===== src/rtl/eac_result_normalizer_pkg.sv =====
// Shared datapath constants for the EAC adder and its result normalizer,
// plus the per-stage payload types of the normalizer pipeline.
package eac_result_normalizer_pkg;

  // Carry-lookahead grouping of the EAC adder.
  localparam int CLA_GROUP_WIDTH = 4;
  localparam int ADDER_WIDTH     = 16;
  localparam int CLA_GROUPS      = ADDER_WIDTH / CLA_GROUP_WIDTH;
  localparam int LZC_WIDTH       = $clog2(ADDER_WIDTH + 1);

  typedef logic [ADDER_WIDTH-1:0] mag_t;
  typedef logic [LZC_WIDTH-1:0]   lzc_t;

  typedef struct packed {
    mag_t mag;
    logic flip;
    logic sticky;
  } recover_t;

  typedef struct packed {
    mag_t mag;
    lzc_t lzc;
    logic zero;
    logic flip;
    logic sticky;
  } count_t;

  typedef struct packed {
    mag_t norm_mag;
    lzc_t lzc;
    logic zero;
    logic flip;
    logic sticky;
  } result_t;

endpackage


===== src/rtl/eac_result_normalizer_if.sv =====
// Adder-to-rounding handshake bundle: raw EAC result in, normalized result out.
// slave is the normalizer's view; master is the surrounding datapath's view.
interface eac_result_normalizer_if;
   import eac_result_normalizer_pkg::*;

   logic in_valid;
   logic in_ready;
   mag_t sum;
   logic cout;
   logic effectiveOperation;
   logic sticky;

   logic out_valid;
   logic out_ready;
   mag_t norm_mag;
   lzc_t lzc;
   logic sign_flip;
   logic zero;
   logic sticky_out;

   modport slave (
      input  in_valid, sum, cout, effectiveOperation, sticky, out_ready,
      output in_ready, out_valid, norm_mag, lzc, sign_flip, zero, sticky_out
   );

   modport master (
      output in_valid, sum, cout, effectiveOperation, sticky, out_ready,
      input  in_ready, out_valid, norm_mag, lzc, sign_flip, zero, sticky_out
   );

endinterface


===== src/rtl/eac_result_normalizer_lzc_tree.sv =====
// Combinational leading-zero counter built as a binary tree of (valid, count)
// pairs; all-zero input yields W.
module lzc_tree #(
   parameter int W = 16
) (
   input  logic [W-1:0]             data,
   output logic [$clog2(W+1)-1:0]   count
);

   localparam int L  = $clog2(W);
   localparam int P  = 1 << L;
   localparam int CW = L + 1;
   localparam int OW = $clog2(W + 1);

   logic [P-1:0] padded;

   // Padding with ones below the data makes an all-zero input count exactly W.
   if (P > W) begin : g_pad
      assign padded = {data, {(P - W){1'b1}}};
   end else begin : g_nopad
      assign padded = data;
   end

   for (genvar l = 0; l <= L; l++) begin : g_lvl
      localparam int N = P >> l;
      logic          v [N];
      logic [CW-1:0] c [N];
      for (genvar j = 0; j < N; j++) begin : g_node
         if (l == 0) begin : g_leaf
            assign v[j] = padded[P-1-j];
            assign c[j] = '0;
         end else begin : g_merge
            // An empty upper half contributes its full width to the count.
            assign v[j] = g_lvl[l-1].v[2*j] | g_lvl[l-1].v[2*j+1];
            assign c[j] = g_lvl[l-1].v[2*j] ? g_lvl[l-1].c[2*j]
                                            : (g_lvl[l-1].c[2*j+1] | CW'(1 << (l - 1)));
         end
      end
   end

   assign count = g_lvl[L].v[0] ? OW'(g_lvl[L].c[0]) : OW'(W);

endmodule


===== src/rtl/eac_result_normalizer.sv =====
// Three-stage normalizer behind the EAC adder: recover magnitude, count
// leading zeros, left-normalize; elastic valid/ready pipeline with bubble collapse.
module eac_result_normalizer
   import eac_result_normalizer_pkg::*;
(
   input  logic                      clk,
   input  logic                      rst_n,
   eac_result_normalizer_if.slave    bus
);

   logic     v1, v2, v3;
   logic     ld1, ld2, ld3;
   logic     complement;
   lzc_t     lzc_cnt;
   mag_t     shifted;
   recover_t s1_d, s1_q;
   count_t   s2_d, s2_q;
   result_t  s3_d, s3_q;

   // A stage loads when empty or when its current content moves on.
   assign ld3 = !v3 || bus.out_ready;
   assign ld2 = !v2 || ld3;
   assign ld1 = !v1 || ld2;

   assign bus.in_ready = ld1;

   // Stage 1: an effective subtraction without end-around carry is negative.
   assign complement = bus.effectiveOperation && !bus.cout;
   assign s1_d = '{mag: complement ? ~bus.sum : bus.sum,
                   flip: complement,
                   sticky: bus.sticky};

   lzc_tree #(.W(ADDER_WIDTH)) u_lzc (
      .data  (s1_q.mag),
      .count (lzc_cnt)
   );

   assign s2_d = '{mag: s1_q.mag,
                   lzc: lzc_cnt,
                   zero: (s1_q.mag == '0),
                   flip: s1_q.flip,
                   sticky: s1_q.sticky};

   // NOTE: every variable written in always_comb gets a value before any
   // conditional update, otherwise a latch is inferred.
   always_comb begin
      shifted = s2_q.mag;
      for (int i = 0; i < LZC_WIDTH; i++) begin
         if (s2_q.lzc[i]) shifted = shifted << (1 << i);
      end
   end

   assign s3_d = '{norm_mag: shifted,
                   lzc: s2_q.lzc,
                   zero: s2_q.zero,
                   flip: s2_q.flip,
                   sticky: s2_q.sticky};

   // NOTE: state is updated with non-blocking assignments so all stages
   // sample their predecessors' old values on the same edge.
   // NOTE: datapath registers are reset too because the outputs must read 0
   // while in reset.
   always_ff @(posedge clk or negedge rst_n) begin
      if (!rst_n) begin
         v1   <= 1'b0;
         v2   <= 1'b0;
         v3   <= 1'b0;
         s1_q <= '0;
         s2_q <= '0;
         s3_q <= '0;
      end else begin
         if (ld1) v1 <= bus.in_valid;
         if (ld2) v2 <= v1;
         if (ld3) v3 <= v2;
         if (ld1 && bus.in_valid) s1_q <= s1_d;
         if (ld2 && v1)           s2_q <= s2_d;
         if (ld3 && v2)           s3_q <= s3_d;
      end
   end

   assign bus.out_valid  = v3;
   assign bus.norm_mag   = s3_q.norm_mag;
   assign bus.lzc        = s3_q.lzc;
   assign bus.sign_flip  = s3_q.flip;
   assign bus.zero       = s3_q.zero;
   assign bus.sticky_out = s3_q.sticky;

endmodule


===== src/flat_wrapper.sv =====
// flat-port wrapper written by rule: the top's interface ports become plain ports
module eac_result_normalizer_flat import eac_result_normalizer_pkg::*;
  (clk, rst_n, bus_in_valid, bus_sum, bus_cout, bus_effectiveOperation, bus_sticky, bus_out_ready, bus_in_ready, bus_out_valid, bus_norm_mag, bus_lzc, bus_sign_flip, bus_zero, bus_sticky_out);
  eac_result_normalizer_if bus_i ();
  input  logic clk;
  input  logic rst_n;
  input wire logic [$bits(bus_i.in_valid)-1:0] bus_in_valid;
  input wire logic [$bits(bus_i.sum)-1:0] bus_sum;
  input wire logic [$bits(bus_i.cout)-1:0] bus_cout;
  input wire logic [$bits(bus_i.effectiveOperation)-1:0] bus_effectiveOperation;
  input wire logic [$bits(bus_i.sticky)-1:0] bus_sticky;
  input wire logic [$bits(bus_i.out_ready)-1:0] bus_out_ready;
  output wire logic [$bits(bus_i.in_ready)-1:0] bus_in_ready;
  output wire logic [$bits(bus_i.out_valid)-1:0] bus_out_valid;
  output wire logic [$bits(bus_i.norm_mag)-1:0] bus_norm_mag;
  output wire logic [$bits(bus_i.lzc)-1:0] bus_lzc;
  output wire logic [$bits(bus_i.sign_flip)-1:0] bus_sign_flip;
  output wire logic [$bits(bus_i.zero)-1:0] bus_zero;
  output wire logic [$bits(bus_i.sticky_out)-1:0] bus_sticky_out;
  assign bus_i.in_valid = bus_in_valid;
  assign bus_i.sum = bus_sum;
  assign bus_i.cout = bus_cout;
  assign bus_i.effectiveOperation = bus_effectiveOperation;
  assign bus_i.sticky = bus_sticky;
  assign bus_i.out_ready = bus_out_ready;
  assign bus_in_ready = bus_i.in_ready;
  assign bus_out_valid = bus_i.out_valid;
  assign bus_norm_mag = bus_i.norm_mag;
  assign bus_lzc = bus_i.lzc;
  assign bus_sign_flip = bus_i.sign_flip;
  assign bus_zero = bus_i.zero;
  assign bus_sticky_out = bus_i.sticky_out;
  eac_result_normalizer u_core (.clk(clk), .rst_n(rst_n), .bus(bus_i));
endmodule

===== config.mk =====
export PLATFORM = ihp-sg13g2
export DESIGN_NAME = eac_result_normalizer_flat
export DESIGN_NICKNAME = d
export VERILOG_FILES = /design/src/rtl/eac_result_normalizer_pkg.sv /design/src/rtl/eac_result_normalizer_if.sv /design/src/rtl/eac_result_normalizer_lzc_tree.sv /design/src/rtl/eac_result_normalizer.sv /design/src/flat_wrapper.sv
export SDC_FILE = /design/constraint.sdc
export NUM_CORES = 1
export LEC_CHECK = 0
export ABC_AREA = 1
export BUFFER_PORTS_ARGS = -buffer_cell sg13g2_buf_2
export CAP_MARGIN = 20
export CORE_AREA = 20 20 147 119
export CTS_CLUSTER_SIZE = 8
export DETAILED_ROUTE_END_ITERATION = 10
export DIE_AREA = 0 0 167 139
export MAX_ROUTING_LAYER = Metal4
export PLACE_DENSITY = 0.82
export SLEW_MARGIN = 5
export SYNTH_ARGS = -nofsm -noshare
export SYNTH_HDL_FRONTEND = slang
export SYNTH_HIERARCHICAL = 1
export SYNTH_SLANG_ARGS = --single-unit

===== constraint.sdc =====
create_clock -name clk -period 1.4 [get_ports clk]
set_clock_uncertainty 0.1 [all_clocks]
set_input_delay 0.14 -clock clk [delete_from_list [all_inputs] [get_ports clk]]
set_output_delay 0.14 -clock clk [all_outputs]
set_load 0.01 [all_outputs]

# After elaboration in Yosys (flattened, before gate mapping)
# Index checks and enable logic that the tools add are counted.
# totals
wordCells	66
reg_bits	69
input_bits	23
output_inout_bits	26
# classes
mux	22
n_reduce_logical	12
n_bitwise	16
# ops
op	n
16-bit 2-to-1 mux	6
5-bit 2-to-1 mux	4
16-bit logical NOT	1
16-bit NOT	1
1-bit bitwise OR	15
1-bit 2-to-1 mux	8
2-bit 2-to-1 mux	4
1-bit logical AND	4
1-bit logical NOT	4
1-bit logical OR	3

# Longest topological paths before layout
# Gate-level depths: netlist of the first run.
# depth
ltp_word	5
depth_mapped	16
depth_no_buf	16

# Hierarchy
# Netlist of the first run, hierarchy kept.
# by_module_without_submodules
mod	cells_each	instances	seq_area_each_um2	area_each_um2
eac_result_normalizer	385	1	3380.2	6428.3
lzc_tree	50	1	0.0	437.3

# Worst setup path after synthesis of the first run
# Ideal clock, no wire load.
# synth_path
path_kind	register to register
startpoint	reg u_core/s1_q[4] (netlist bit)
endpoint	reg u_core/s2_q[3] (netlist bit)
path_buffers	0
setup_ns	0.128
synth_period_minus_slack_ns	1.033
required_time_ns	1.172
stages_incl_launch_ff	17
arrival_time_ns	0.805
slack_ns	0.367
cell_sequence	dfrbpq_1 inv_4 nand2_2 nand2_2 nand2_2 nand2_2 nand2_2 nand2_2 nand2_2 nand2_2 nand2_2 nand2_2 nand2_2 nand2_2 a21oi_2 nand2_1 o21ai_1
# synth_via
elab_chain_cells	5
word_cells_on_any_way	8
cone_classes	mux (4); bitwise (4)
# synth_rtl
element	line_no	rtl
start: declaration	eac_result_normalizer.sv:16	recover_t s1_d, s1_q;
start signal: assignment	eac_result_normalizer.sv:68	s1_q <= '0;
start signal: assignment	eac_result_normalizer.sv:75	if (ld1 && bus.in_valid) s1_q <= s1_d;
1-bit bitwise OR (*)	eac_result_normalizer_lzc_tree.sv:34	assign v[j] = g_lvl[l-1].v[2*j] | g_lvl[l-1].v[2*j+1];
2-bit 2-to-1 mux / 1-bit bitwise OR (equally long branches)	eac_result_normalizer_lzc_tree.sv:35, eac_result_normalizer_lzc_tree.sv:34	
5-bit 2-to-1 mux / 1-bit bitwise OR (equally long branches) (2 in a row)	eac_result_normalizer_lzc_tree.sv:35, eac_result_normalizer_lzc_tree.sv:34	
5-bit 2-to-1 mux (*)	eac_result_normalizer_lzc_tree.sv:41	assign count = g_lvl[L].v[0] ? OW'(g_lvl[L].c[0]) : OW'(W);
net u_core.lzc_cnt[0]	eac_result_normalizer.sv:14	lzc_t lzc_cnt;
end signal: assignment	eac_result_normalizer.sv:69	s2_q <= '0;
end signal: assignment	eac_result_normalizer.sv:76	if (ld2 && v1) s2_q <= s2_d;
end: declaration	eac_result_normalizer.sv:17	count_t s2_d, s2_q;
# The timed path passes the listed nets; every way through them passes the cells marked *.
# A chain may end at the register's enable or synchronous reset.

# Worst setup path after layout of the first run
# layout_path
startpoint	reg u_core/s2_q[3] (netlist bit)
endpoint	reg u_core.s3_q, in the netlist u_core/bus.norm_mag[13]
# layout_via
elab_chain_cells	5
# layout_rtl
element	line_no	rtl
16-bit 2-to-1 mux (5 in a row)	eac_result_normalizer.sv:49	if (s2_q.lzc[i]) shifted = shifted << (1 << i);
end signal: assignment	eac_result_normalizer.sv:70	s3_q <= '0;
end signal: assignment	eac_result_normalizer.sv:77	if (ld3 && v2) s3_q <= s3_d;
end: declaration	eac_result_normalizer.sv:18	result_t s3_d, s3_q;
# No other way between the ends.

==> results of run 1 <==
==> cell families after synthesis <==
family | after synthesis | share of synthesized area
simple gates | 207 | 0.251
compound gates | 68 | 0.0912
xor+xnor | 16 | 0.0338
mux | 15 | 0.0396
buf+inv | 60 | 0.0922
flops | 69 | 0.492
==> worst reg2reg max path: stages, from the launching register on <==
cell and delay (ns):
dfrbpq_1 0.29, buf_1 0.21, nand2_1 0.11, nand3_1 0.08, nand2_1 0.10, nand2_1 0.06, nand3_1 0.08, nor2b_1 0.09
nor2_1 0.04
==> report_power, final <==
part	switching (W)	internal (W)
logic	0.00106	0.000796
registers	0.000290	0.00345
clock network	0.000542	0.000884
==> state kept, by name (all words and copies together), names as in the netlist, 5 cells and up <==
signal               count
u_core/bus.lzc           5
u_core/s2_q             24
u_core/s1_q             18
u_core/bus.norm_mag     16
==> layout make-up <==
cell class | count | area, sq um
clock buffers | 17 | 392
multi-input cells | 306 | 2850
fillers | 549 | 3930
clock inverters | 11 | 59.9
inverters | 40 | 250
repair buffers | 115 | 1110
flip-flops and latches | 69 | 3380
==> how the worst max path moves through the flow <==
stage | end | slack [ns] | startpoint | cells after the start
CTS | u_core/bus.norm_mag[13]$_DFFE_PN0P_ | 0.12 | u_core/s2_q[4]$_DFFE_PN0P_ | 8
finish | u_core/bus.norm_mag[13]$_DFFE_PN0P_ | 0.12 | u_core/s2_q[3]$_DFFE_PN0P_ | 8
floorplan | u_core/s2_q[3]$_DFFE_PN0P_ | 0.37 | u_core/s1_q[4]$_DFFE_PN0P_ | 16
global placement | u_core/bus.norm_mag[14]$_DFFE_PN0P_ | 0.20 | u_core/s2_q[4]$_DFFE_PN0P_ | 7
detailed placement | u_core/bus.norm_mag[13]$_DFFE_PN0P_ | 0.13 | u_core/s2_q[4]$_DFFE_PN0P_ | 8
global route | u_core/bus.norm_mag[13]$_DFFE_PN0P_ | 0.04 | u_core/s2_q[3]$_DFFE_PN0P_ | 8
==> layout by cell type (no fill, tap or decap), drive strengths merged <==
master,count
nor3,1
dlygate4sd3,19
nand2b,3
nand2,126
buf,113
nand3,39
nor2,22
and2,1
inv,51
dfrbpq,69
a21oi,19
nand4,1
nor4,4
o21ai,47
xor2,16
mux2,15
a22oi,2
nor2b,8
nand3b,2
==> routing by layer <==
layer	wire length (um)	global-route usage
Metal5	0	-
Metal4	483	0.000195
Metal2	6590	0.190
Metal3	5380	0.115
==> per-stage QoR <==
stage	std cells	util	power, W	cell area (sq um)	setup slack (ns)
final	558	0.672	0.00703	8040	0.117
after global routing	558	0.672	0.00739	8040	0.0363
after floorplan	435	-	0.00508	6870	0.367
after CTS	558	0.672	0.00706	8040	0.115
after detailed placement	511	0.608	0.00558	7280	0.128
after global placement	511	0.608	0.00551	7280	0.196
==> timing repair <==
item,in CTS,in global routing
hold buffers,19,0
hold endpoints to repair,20,0
resized for setup,0,1
endpoints found under the setup margin,0,1
==> flow_metrics.env, run 1 <==
export IMPL_status="complete, but fails checks"
export IMPL_violations="max-fanout violations"
export IMPL_cts_setup_buffers=0
export IMPL_area_growth_pct=17.2
export IMPL_whs_ns=0.0195
export IMPL_vdd_drop_max_v=0.0215
export IMPL_die_height_um=139
export IMPL_finalSetupTns_ns=0
export IMPL_place_gp_congestion=0.618
export IMPL_drt_first_pass_iters=5
export IMPL_ioPinCount=49
export IMPL_routedWlPerCell_um=22.3
export IMPL_max_stage_delay_ns=0.29
export IMPL_avgSynthCellArea_sq_um=15.8
export IMPL_reg2reg_depth=8
export IMPL_insertedDiodeCount=0
export IMPL_ys_ff_latch=69
export IMPL_drc_errors=0
export IMPL_cp_top_family="simple AND/OR/NAND/NOR gates"
export IMPL_post_route_min_period_ns=1.28
export IMPL_grt_use_total=0.103
export IMPL_drt_iter0_drc=149
export IMPL_cts_tree="done"
export IMPL_grt_pass1_vias=3296
export IMPL_tightest_slew_ns=0.232
export IMPL_clkLatencyLatePin_ns=0.34
export IMPL_clk_root_buffer_cell="buf_4"
export IMPL_clk_pin_slew_ns=0.03
export IMPL_viasPerCell=5.88
export IMPL_critPathMaxFanout=8
export IMPL_grt_ovfl_total=0
export IMPL_required_ns=1.52
export IMPL_synth_flop_cell="dfrbpq_1"
export IMPL_clock_sinks=69
export IMPL_drv_fanout=1
export IMPL_worst_r2r_endpoint="u_core/bus.norm_mag[13]$_DFFE_PN0P_"
export IMPL_core_sq_um=12000
export IMPL_synth_area_sq_um=6870
export IMPL_dp_final_hpwl_mm=9.49
export IMPL_synth_cells=435
export IMPL_h_tree_depth=4
export IMPL_hold_path_end="u_core/s1_q[8]$_DFFE_PN0P_"
export IMPL_finalNetCount=572
export IMPL_timing_rr_start="u_core/s2_q[3]$_DFFE_PN0P_"
export IMPL_fmax_mhz=779
export IMPL_finalHoldViolCount=0
export IMPL_setup_violations=0
export IMPL_hold_class="in2reg"
export IMPL_n_tap_cell=0
export IMPL_antenna_left=0
export IMPL_hold_depth=4
export IMPL_yosysMostFrequentCell="nand2_1"
export IMPL_rrSetupSlack_ns=0.12
export IMPL_antenna_found_initial=0
export IMPL_ys_warn_count=5
export IMPL_cts_buffers_inserted=17
export IMPL_ys_types=29
export IMPL_dieArea_sq_um=23200
export IMPL_drive_gt1_frac=0.194
export IMPL_powerDensity_nw_per_um2=874
export IMPL_grt_pass1_wl_mm=20.1
export IMPL_post_route_period_util=0.916
export IMPL_grt_max_degree=17
export IMPL_yosysSeqAreaShare=0.492
export IMPL_synth_largest_area_cell="dfrbpq_1"
export IMPL_initial_core_util=0.573
export IMPL_fp_row_count=25
export IMPL_crit_chain="buf_1 -> nand2_1 -> nand3_1 -> nand2_1 -> nand2_1 -> nand3_1 -> nor2b_1 -> nor2_1"
export IMPL_cellLeakagePower_nw=305
export IMPL_synth_common_cells="nand2_1, dfrbpq_1, o21ai_1"
export IMPL_path_class="reg2reg"
export IMPL_cp_start_kind="flip-flop"
export IMPL_cp_end_kind="flip-flop"
export IMPL_finalWirelength_mm=12.5
export IMPL_syn_num_nets=458
export IMPL_hp_start="bus_effectiveOperation"
export IMPL_numPortBuffers=48
export IMPL_clockBufferDepth=2
export IMPL_rsz0062_at_grt="no"
export IMPL_path_buf_inv=1
export IMPL_netlist_top_cells_area="dfrbpq_1, nand2_1, o21ai_1"
export IMPL_max_cap_viol_count=0
export IMPL_vias=3280
export IMPL_relSlewSlack=0.907
export IMPL_crit_top_cell="nand2_1"
export IMPL_crit_arrival_ns=1.40
export IMPL_slew_violations=0
export IMPL_critical_path_slowest_cell="dfrbpq_1"
export IMPL_synth_top_area_frac=0.492
export IMPL_die_w_um=167
Note: power is estimated with default switching activity, not from simulation.
==> inputs of run 2 (changes only) <==
--- a/config.mk
+++ b/config.mk
@@ -6,7 +6,7 @@
 export NUM_CORES = 1
 export LEC_CHECK = 0
 export ABC_AREA = 1
-export BUFFER_PORTS_ARGS = -buffer_cell sg13g2_buf_2
+export BUFFER_PORTS_ARGS = -buffer_cell sg13g2_buf_4
 export CAP_MARGIN = 20
 export CORE_AREA = 20 20 147 119
 export CTS_CLUSTER_SIZE = 8
==> flow_metrics.env, run 2 (same netlist as run 1, synthesis figures left out) <==
export IMPL_status="complete, but fails checks"
export IMPL_violations="max-fanout violations"
export IMPL_vias=3244
export IMPL_tightest_slew_ns=0.219
export IMPL_h_tree_depth=4
export IMPL_drive_gt1_frac=0.195
export IMPL_path_class="reg2reg"
export IMPL_finalWirelength_mm=12.7
export IMPL_initial_core_util=0.573
export IMPL_antenna_left=0
export IMPL_core_sq_um=12000
export IMPL_dp_final_hpwl_mm=9.80
export IMPL_grt_pass1_vias=3263
export IMPL_place_ws_ns=0.113
export IMPL_area_growth_pct=21.9
export IMPL_netSwitchingFraction=0.270
export IMPL_setup_slack_ns=0.0884
export IMPL_grt_max_degree=17
export IMPL_n_tap_cell=0
export IMPL_power_w=0.00723
export IMPL_power_switching_w=0.00195
export IMPL_clockBufferDepth=2
export IMPL_relSlewSlack=0.913
export IMPL_grt_pass1_wl_mm=20.4
export IMPL_cts_buffers_inserted=17
export IMPL_grt_ovfl_total=0
export IMPL_grt_use_total=0.105
export IMPL_p_int_w=0.00528
export IMPL_finalNetCount=577
export IMPL_layout_common_cells="nand2_1, dfrbpq_1, buf_4"
export IMPL_post_route_period_util=0.937
export IMPL_die_w_um=167
export IMPL_clock_sinks=69
export IMPL_clk_pin_slew_ns=0.03
export IMPL_drv_fanout=1
export IMPL_dieArea_sq_um=23200
export IMPL_max_cap_viol_count=0
export IMPL_comb_power_share=0.279
export IMPL_slew_violations=0
export IMPL_drc_errors=0
export IMPL_hold_class="in2reg"
export IMPL_ioPinCount=49
export IMPL_cp_start_kind="flip-flop"
export IMPL_viasPerCell=5.76
export IMPL_die_height_um=139
export IMPL_fmax_mhz=762
export IMPL_mostFrequentLayoutCell="nand2_1"
export IMPL_antenna_found_initial=0
export IMPL_largest_register="u_core/s2_q"
export IMPL_post_route_min_period_ns=1.31
export IMPL_vdd_drop_max_v=0.0119
export IMPL_finalHoldViolCount=0
export IMPL_insertedDiodeCount=0
export IMPL_largest_register_ffs=24
export IMPL_clkLatencyLatePin_ns=0.33
export IMPL_cts_setup_buffers=0
export IMPL_cellLeakagePower_nw=289
export IMPL_fp_row_count=25
export IMPL_critPathMaxFanout=8
export IMPL_clk_root_buffer_cell="buf_4"
export IMPL_required_ns=1.52
export IMPL_cp_end_kind="flip-flop"
export IMPL_setup_violations=0
export IMPL_clock_power_share=0.200
export IMPL_routedWlPerCell_um=22.6
export IMPL_drt_iter0_drc=173
export IMPL_drt_first_pass_iters=4
export IMPL_crit_arrival_ns=1.43
export IMPL_place_gp_congestion=0.617
export IMPL_powerDensity_nw_per_um2=864
export IMPL_seq_power_share=0.520
export IMPL_numPortBuffers=48
export IMPL_cts_tree="done"
==> run 2: cell count changes in the layout (fill, tap and decap cells not counted) <==
| cell | before | now |
|---|---|---|
| buf_2 | 56 | 10 |
| buf_4 | 1 | 49 |
| dlygate4sd3_1 | 19 | 22 |
==> run 2: stage by stage <==
stage | TNS [ns] | std cells | area, sq um | hold slack (ns) | utilization
2_1_floorplan | 0 | 435 | 6870 | 0.137 | -
3_3_place_gp | 0 | 513 | 7560 | 0.181 | 0.631
3_5_place_dp | 0 | 513 | 7560 | 0.182 | 0.631
4_1_cts | 0 | 563 | 8370 | 0.0243 | 0.699
5_1_grt | -0.00155 | 563 | 8370 | 0.0214 | 0.699
6_report | 0 | 563 | 8370 | 0.0358 | 0.699
==> run 2: layer usage <==
metal,wire length [um],share of wire,global-route usage
Metal2,6990,0.55,0.196
Metal3,5300,0.42,0.115
Metal5,0,0,-
Metal4,445,0.035,0.000780
==> run 2: path summary, 6_finish.rpt <==
kind                                                   from                               end  slack, ns  depth (start not counted)
max                        u_core/bus.out_valid$_DFFE_PN0P_        u_core/s1_q[3]$_DFFE_PN0P_       0.09                          7
min reg2reg                   u_core/bus.lzc[4]$_DFFE_PN0P_     u_core/bus.lzc[4]$_DFFE_PN0P_       0.19                          2
max in group asynchronous                             rst_n       u_core/s2_q[11]$_DFFE_PN0P_       0.47                          4
min                                           bus_out_ready             u_core/v1$_DFFE_PN0P_       0.04                          5
min in group asynchronous                             rst_n  u_core/bus.out_valid$_DFFE_PN0P_       0.29                          2
max reg2reg                u_core/bus.out_valid$_DFFE_PN0P_        u_core/s1_q[3]$_DFFE_PN0P_       0.09                          7
==> run 2: cell type report <==
type | count | area, sq um
clock buffer | 17 | 392
clock inverter | 11 | 59.9
fill | 552 | 3600
inverter | 40 | 250
multi-input combinational | 306 | 2850
sequential | 69 | 3380
timing repair buffer | 120 | 1440
==> run 2: worst max-delay path: stages (launching register included) <==
cell           delay [ns]
dfrbpq_1             0.19
nand2b_2             0.07
nor2_2               0.09
nand2_2              0.08
nand2_2              0.10
buf_2                0.12
o21ai_1              0.06
dlygate4sd3_1        0.38
==> run 2: timing repair <==
action,CTS,global route
setup endpoints to repair,0,4
resized for setup,0,2
hold endpoints to repair,23,0
hold buffers,22,0
==> run 2: power groups by stage <==
stage               Combinational [W]  Sequential (W)  Clock [W]
floorplan                     0.00136         0.00372          0
global placement              0.00189         0.00378          0
detailed placement            0.00195         0.00379          0
CTS                           0.00202         0.00377    0.00147
global route                  0.00222         0.00382    0.00156
finish                        0.00202         0.00376    0.00145
==> inputs of run 3 (changes only) <==
==> constraint.sdc (replaced) <==
create_clock -name clk -period 1.3 [get_ports clk]
set_clock_uncertainty 0.1 [all_clocks]
set_input_delay 0.13 -clock clk [delete_from_list [all_inputs] [get_ports clk]]
set_output_delay 0.13 -clock clk [all_outputs]
set_load 0.01 [all_outputs]
==> flow_metrics.env, run 3 (same netlist as run 1, synthesis figures left out) <==
export IMPL_vdd_drop_max_v=0.0521
export IMPL_grt_pass1_vias=3353
export IMPL_hold_depth=5
export IMPL_wl_metal3_mm=5.17
export IMPL_dp_cells=509
export IMPL_fp_row_count=25
export IMPL_ioPinCount=49
export IMPL_tightest_slew_ns=0.228
export IMPL_rrSetupSlack_ns=0.08
export IMPL_drv_fanout=1
export IMPL_clk_pin_slew_ns=0.03
export IMPL_grt_ovfl_total=0
export IMPL_drc_errors=0
export IMPL_post_route_period_util=0.939
export IMPL_crit_chain="nand2b_2 -> nor2_2 -> nand2_2 -> nand2_2 -> nand2_1 -> o21ai_1 -> dlygate4sd3_1"
export IMPL_violations="max-fanout violations"
export IMPL_crit_arrival_ns=1.33
export IMPL_finalHoldViolCount=0
export IMPL_finalNetCount=577
export IMPL_cellLeakagePower_nw=292
export IMPL_cts_buffers_inserted=17
export IMPL_antenna_left=0
export IMPL_slew_violations=0
export IMPL_routedWlPerCell_um=21.7
export IMPL_required_ns=1.41
export IMPL_numPortBuffers=48
export IMPL_die_w_um=167
export IMPL_drive_gt1_frac=0.204
export IMPL_design_area_sq_um=8450
export IMPL_insertedDiodeCount=0
export IMPL_area_growth_pct=23.0
export IMPL_vias=3246
export IMPL_dp_final_hpwl_mm=9.47
export IMPL_grt_use_total=0.101
export IMPL_h_tree_depth=4
export IMPL_whs_ns=0.0438
export IMPL_max_stage_delay_ns=0.38
export IMPL_drt_metal2_wl_mm=6.61
export IMPL_drt_iter0_drc=174
export IMPL_place_area_sq_um=7600
export IMPL_path_class="reg2reg"
export IMPL_cts_tree="done"
export IMPL_dr_wl_metal4_um=425
export IMPL_crit_top_cell="nand2_2"
export IMPL_cp_top_family="simple AND/OR/NAND/NOR gates"
export IMPL_cp_start_kind="flip-flop"
export IMPL_clk_root_buffer_cell="buf_4"
export IMPL_cp_end_kind="flip-flop"
export IMPL_die_height_um=139
export IMPL_viasPerCell=5.77
export IMPL_n_tap_cell=0
export IMPL_grt_pass1_wl_mm=19.9
export IMPL_hold_class="in2reg"
export IMPL_status="complete, but fails checks"
export IMPL_path_buf_inv=1
export IMPL_reg2reg_depth=7
export IMPL_antenna_found_initial=0
export IMPL_clock_sinks=69
export IMPL_clockBufferDepth=2
export IMPL_grt_max_degree=17
export IMPL_instances_no_fill=563
export IMPL_relSlewSlack=0.909
export IMPL_fillers=533
export IMPL_dieArea_sq_um=23200
export IMPL_post_route_min_period_ns=1.22
export IMPL_setup_violations=0
export IMPL_powerDensity_nw_per_um2=919
export IMPL_largest_register="u_core/s2_q"
export IMPL_cp_num_cells=7
export IMPL_finalWirelength_mm=12.2
export IMPL_max_cap_viol_count=0
export IMPL_drt_first_pass_iters=4
export IMPL_fmax_mhz=819
export IMPL_clkLatencyLatePin_ns=0.33
export IMPL_layout_common_cells="nand2_1, dfrbpq_1, buf_4"
export IMPL_core_sq_um=12000
export IMPL_mostFrequentLayoutCell="nand2_1"
export IMPL_critPathMaxFanout=6
export IMPL_critical_path_slowest_cell="dlygate4sd3_1"
export IMPL_largest_register_ffs=24
export IMPL_place_gp_congestion=0.633
export IMPL_initial_core_util=0.573
[run 3: metal layers]
layer	track usage	share of wire	up-vias
Metal4	0	0.035	0
Metal3	0.112	0.42	77
Metal2	0.188	0.54	1456
Metal1	-	-	1713
Metal5	-	0	-
[run 3: report_power, final]
group | internal [W] | switching (W)
clock network | 0.000951 | 0.000580
registers | 0.00372 | 0.000327
logic | 0.00104 | 0.00114
[run 3: cell type report]
class / instances / area, sq um / share of cell area
Clock inverter: 11 / 59.9 / 0.00709
Sequential cell: 69 / 3380 / 0.400
Multi-Input combinational cell: 306 / 2850 / 0.338
Clock buffer: 17 / 392 / 0.0464
Inverter: 40 / 250 / 0.0296
Timing Repair Buffer: 120 / 1510 / 0.179
[run 3: worst min-delay path: stages]
cell and delay, ns:
buf_4 0.06, nand2b_2 0.09, nor2_2 0.05, nand2_2 0.05, nand2_1 0.06
[run 3: worst paths after layout]
| kind | from | end |
|---|---|---|
| min in group asynchronous | rst_n | u_core/s2_q[0]$_DFFE_PN0P_ |
| max in group asynchronous | rst_n | u_core/s2_q[7]$_DFFE_PN0P_ |
| setup reg to reg | u_core/bus.out_valid$_DFFE_PN0P_ | u_core/s1_q[16]$_DFFE_PN0P_ |
| hold / removal | bus_out_ready | u_core/v1$_DFFE_PN0P_ |
| hold reg to reg | u_core/bus.norm_mag[15]$_DFFE_PN0P_ | u_core/bus.norm_mag[15]$_DFFE_PN0P_ |
| setup / recovery | u_core/bus.out_valid$_DFFE_PN0P_ | u_core/s1_q[16]$_DFFE_PN0P_ |
[run 3: repair_timing]
item	in CTS	in global routing
hold buffers	22	1
endpoints found under the setup margin	0	3
setup buffers	0	3
resized for setup	0	1
hold endpoints to repair	23	1
[run 3: through the flow]
stage / setup TNS, ns / utilization / setup WS [ns] / total power (W)
floorplan: 0 / - / 0.267 / 0.00547
global placement: 0 / 0.634 / 0.158 / 0.00611
detailed placement: 0 / 0.634 / 0.0870 / 0.00620
CTS: 0 / 0.702 / 0.0578 / 0.00780
global route: -0.0137 / 0.705 / -0.0137 / 0.00816
finish: 0 / 0.705 / 0.0796 / 0.00776
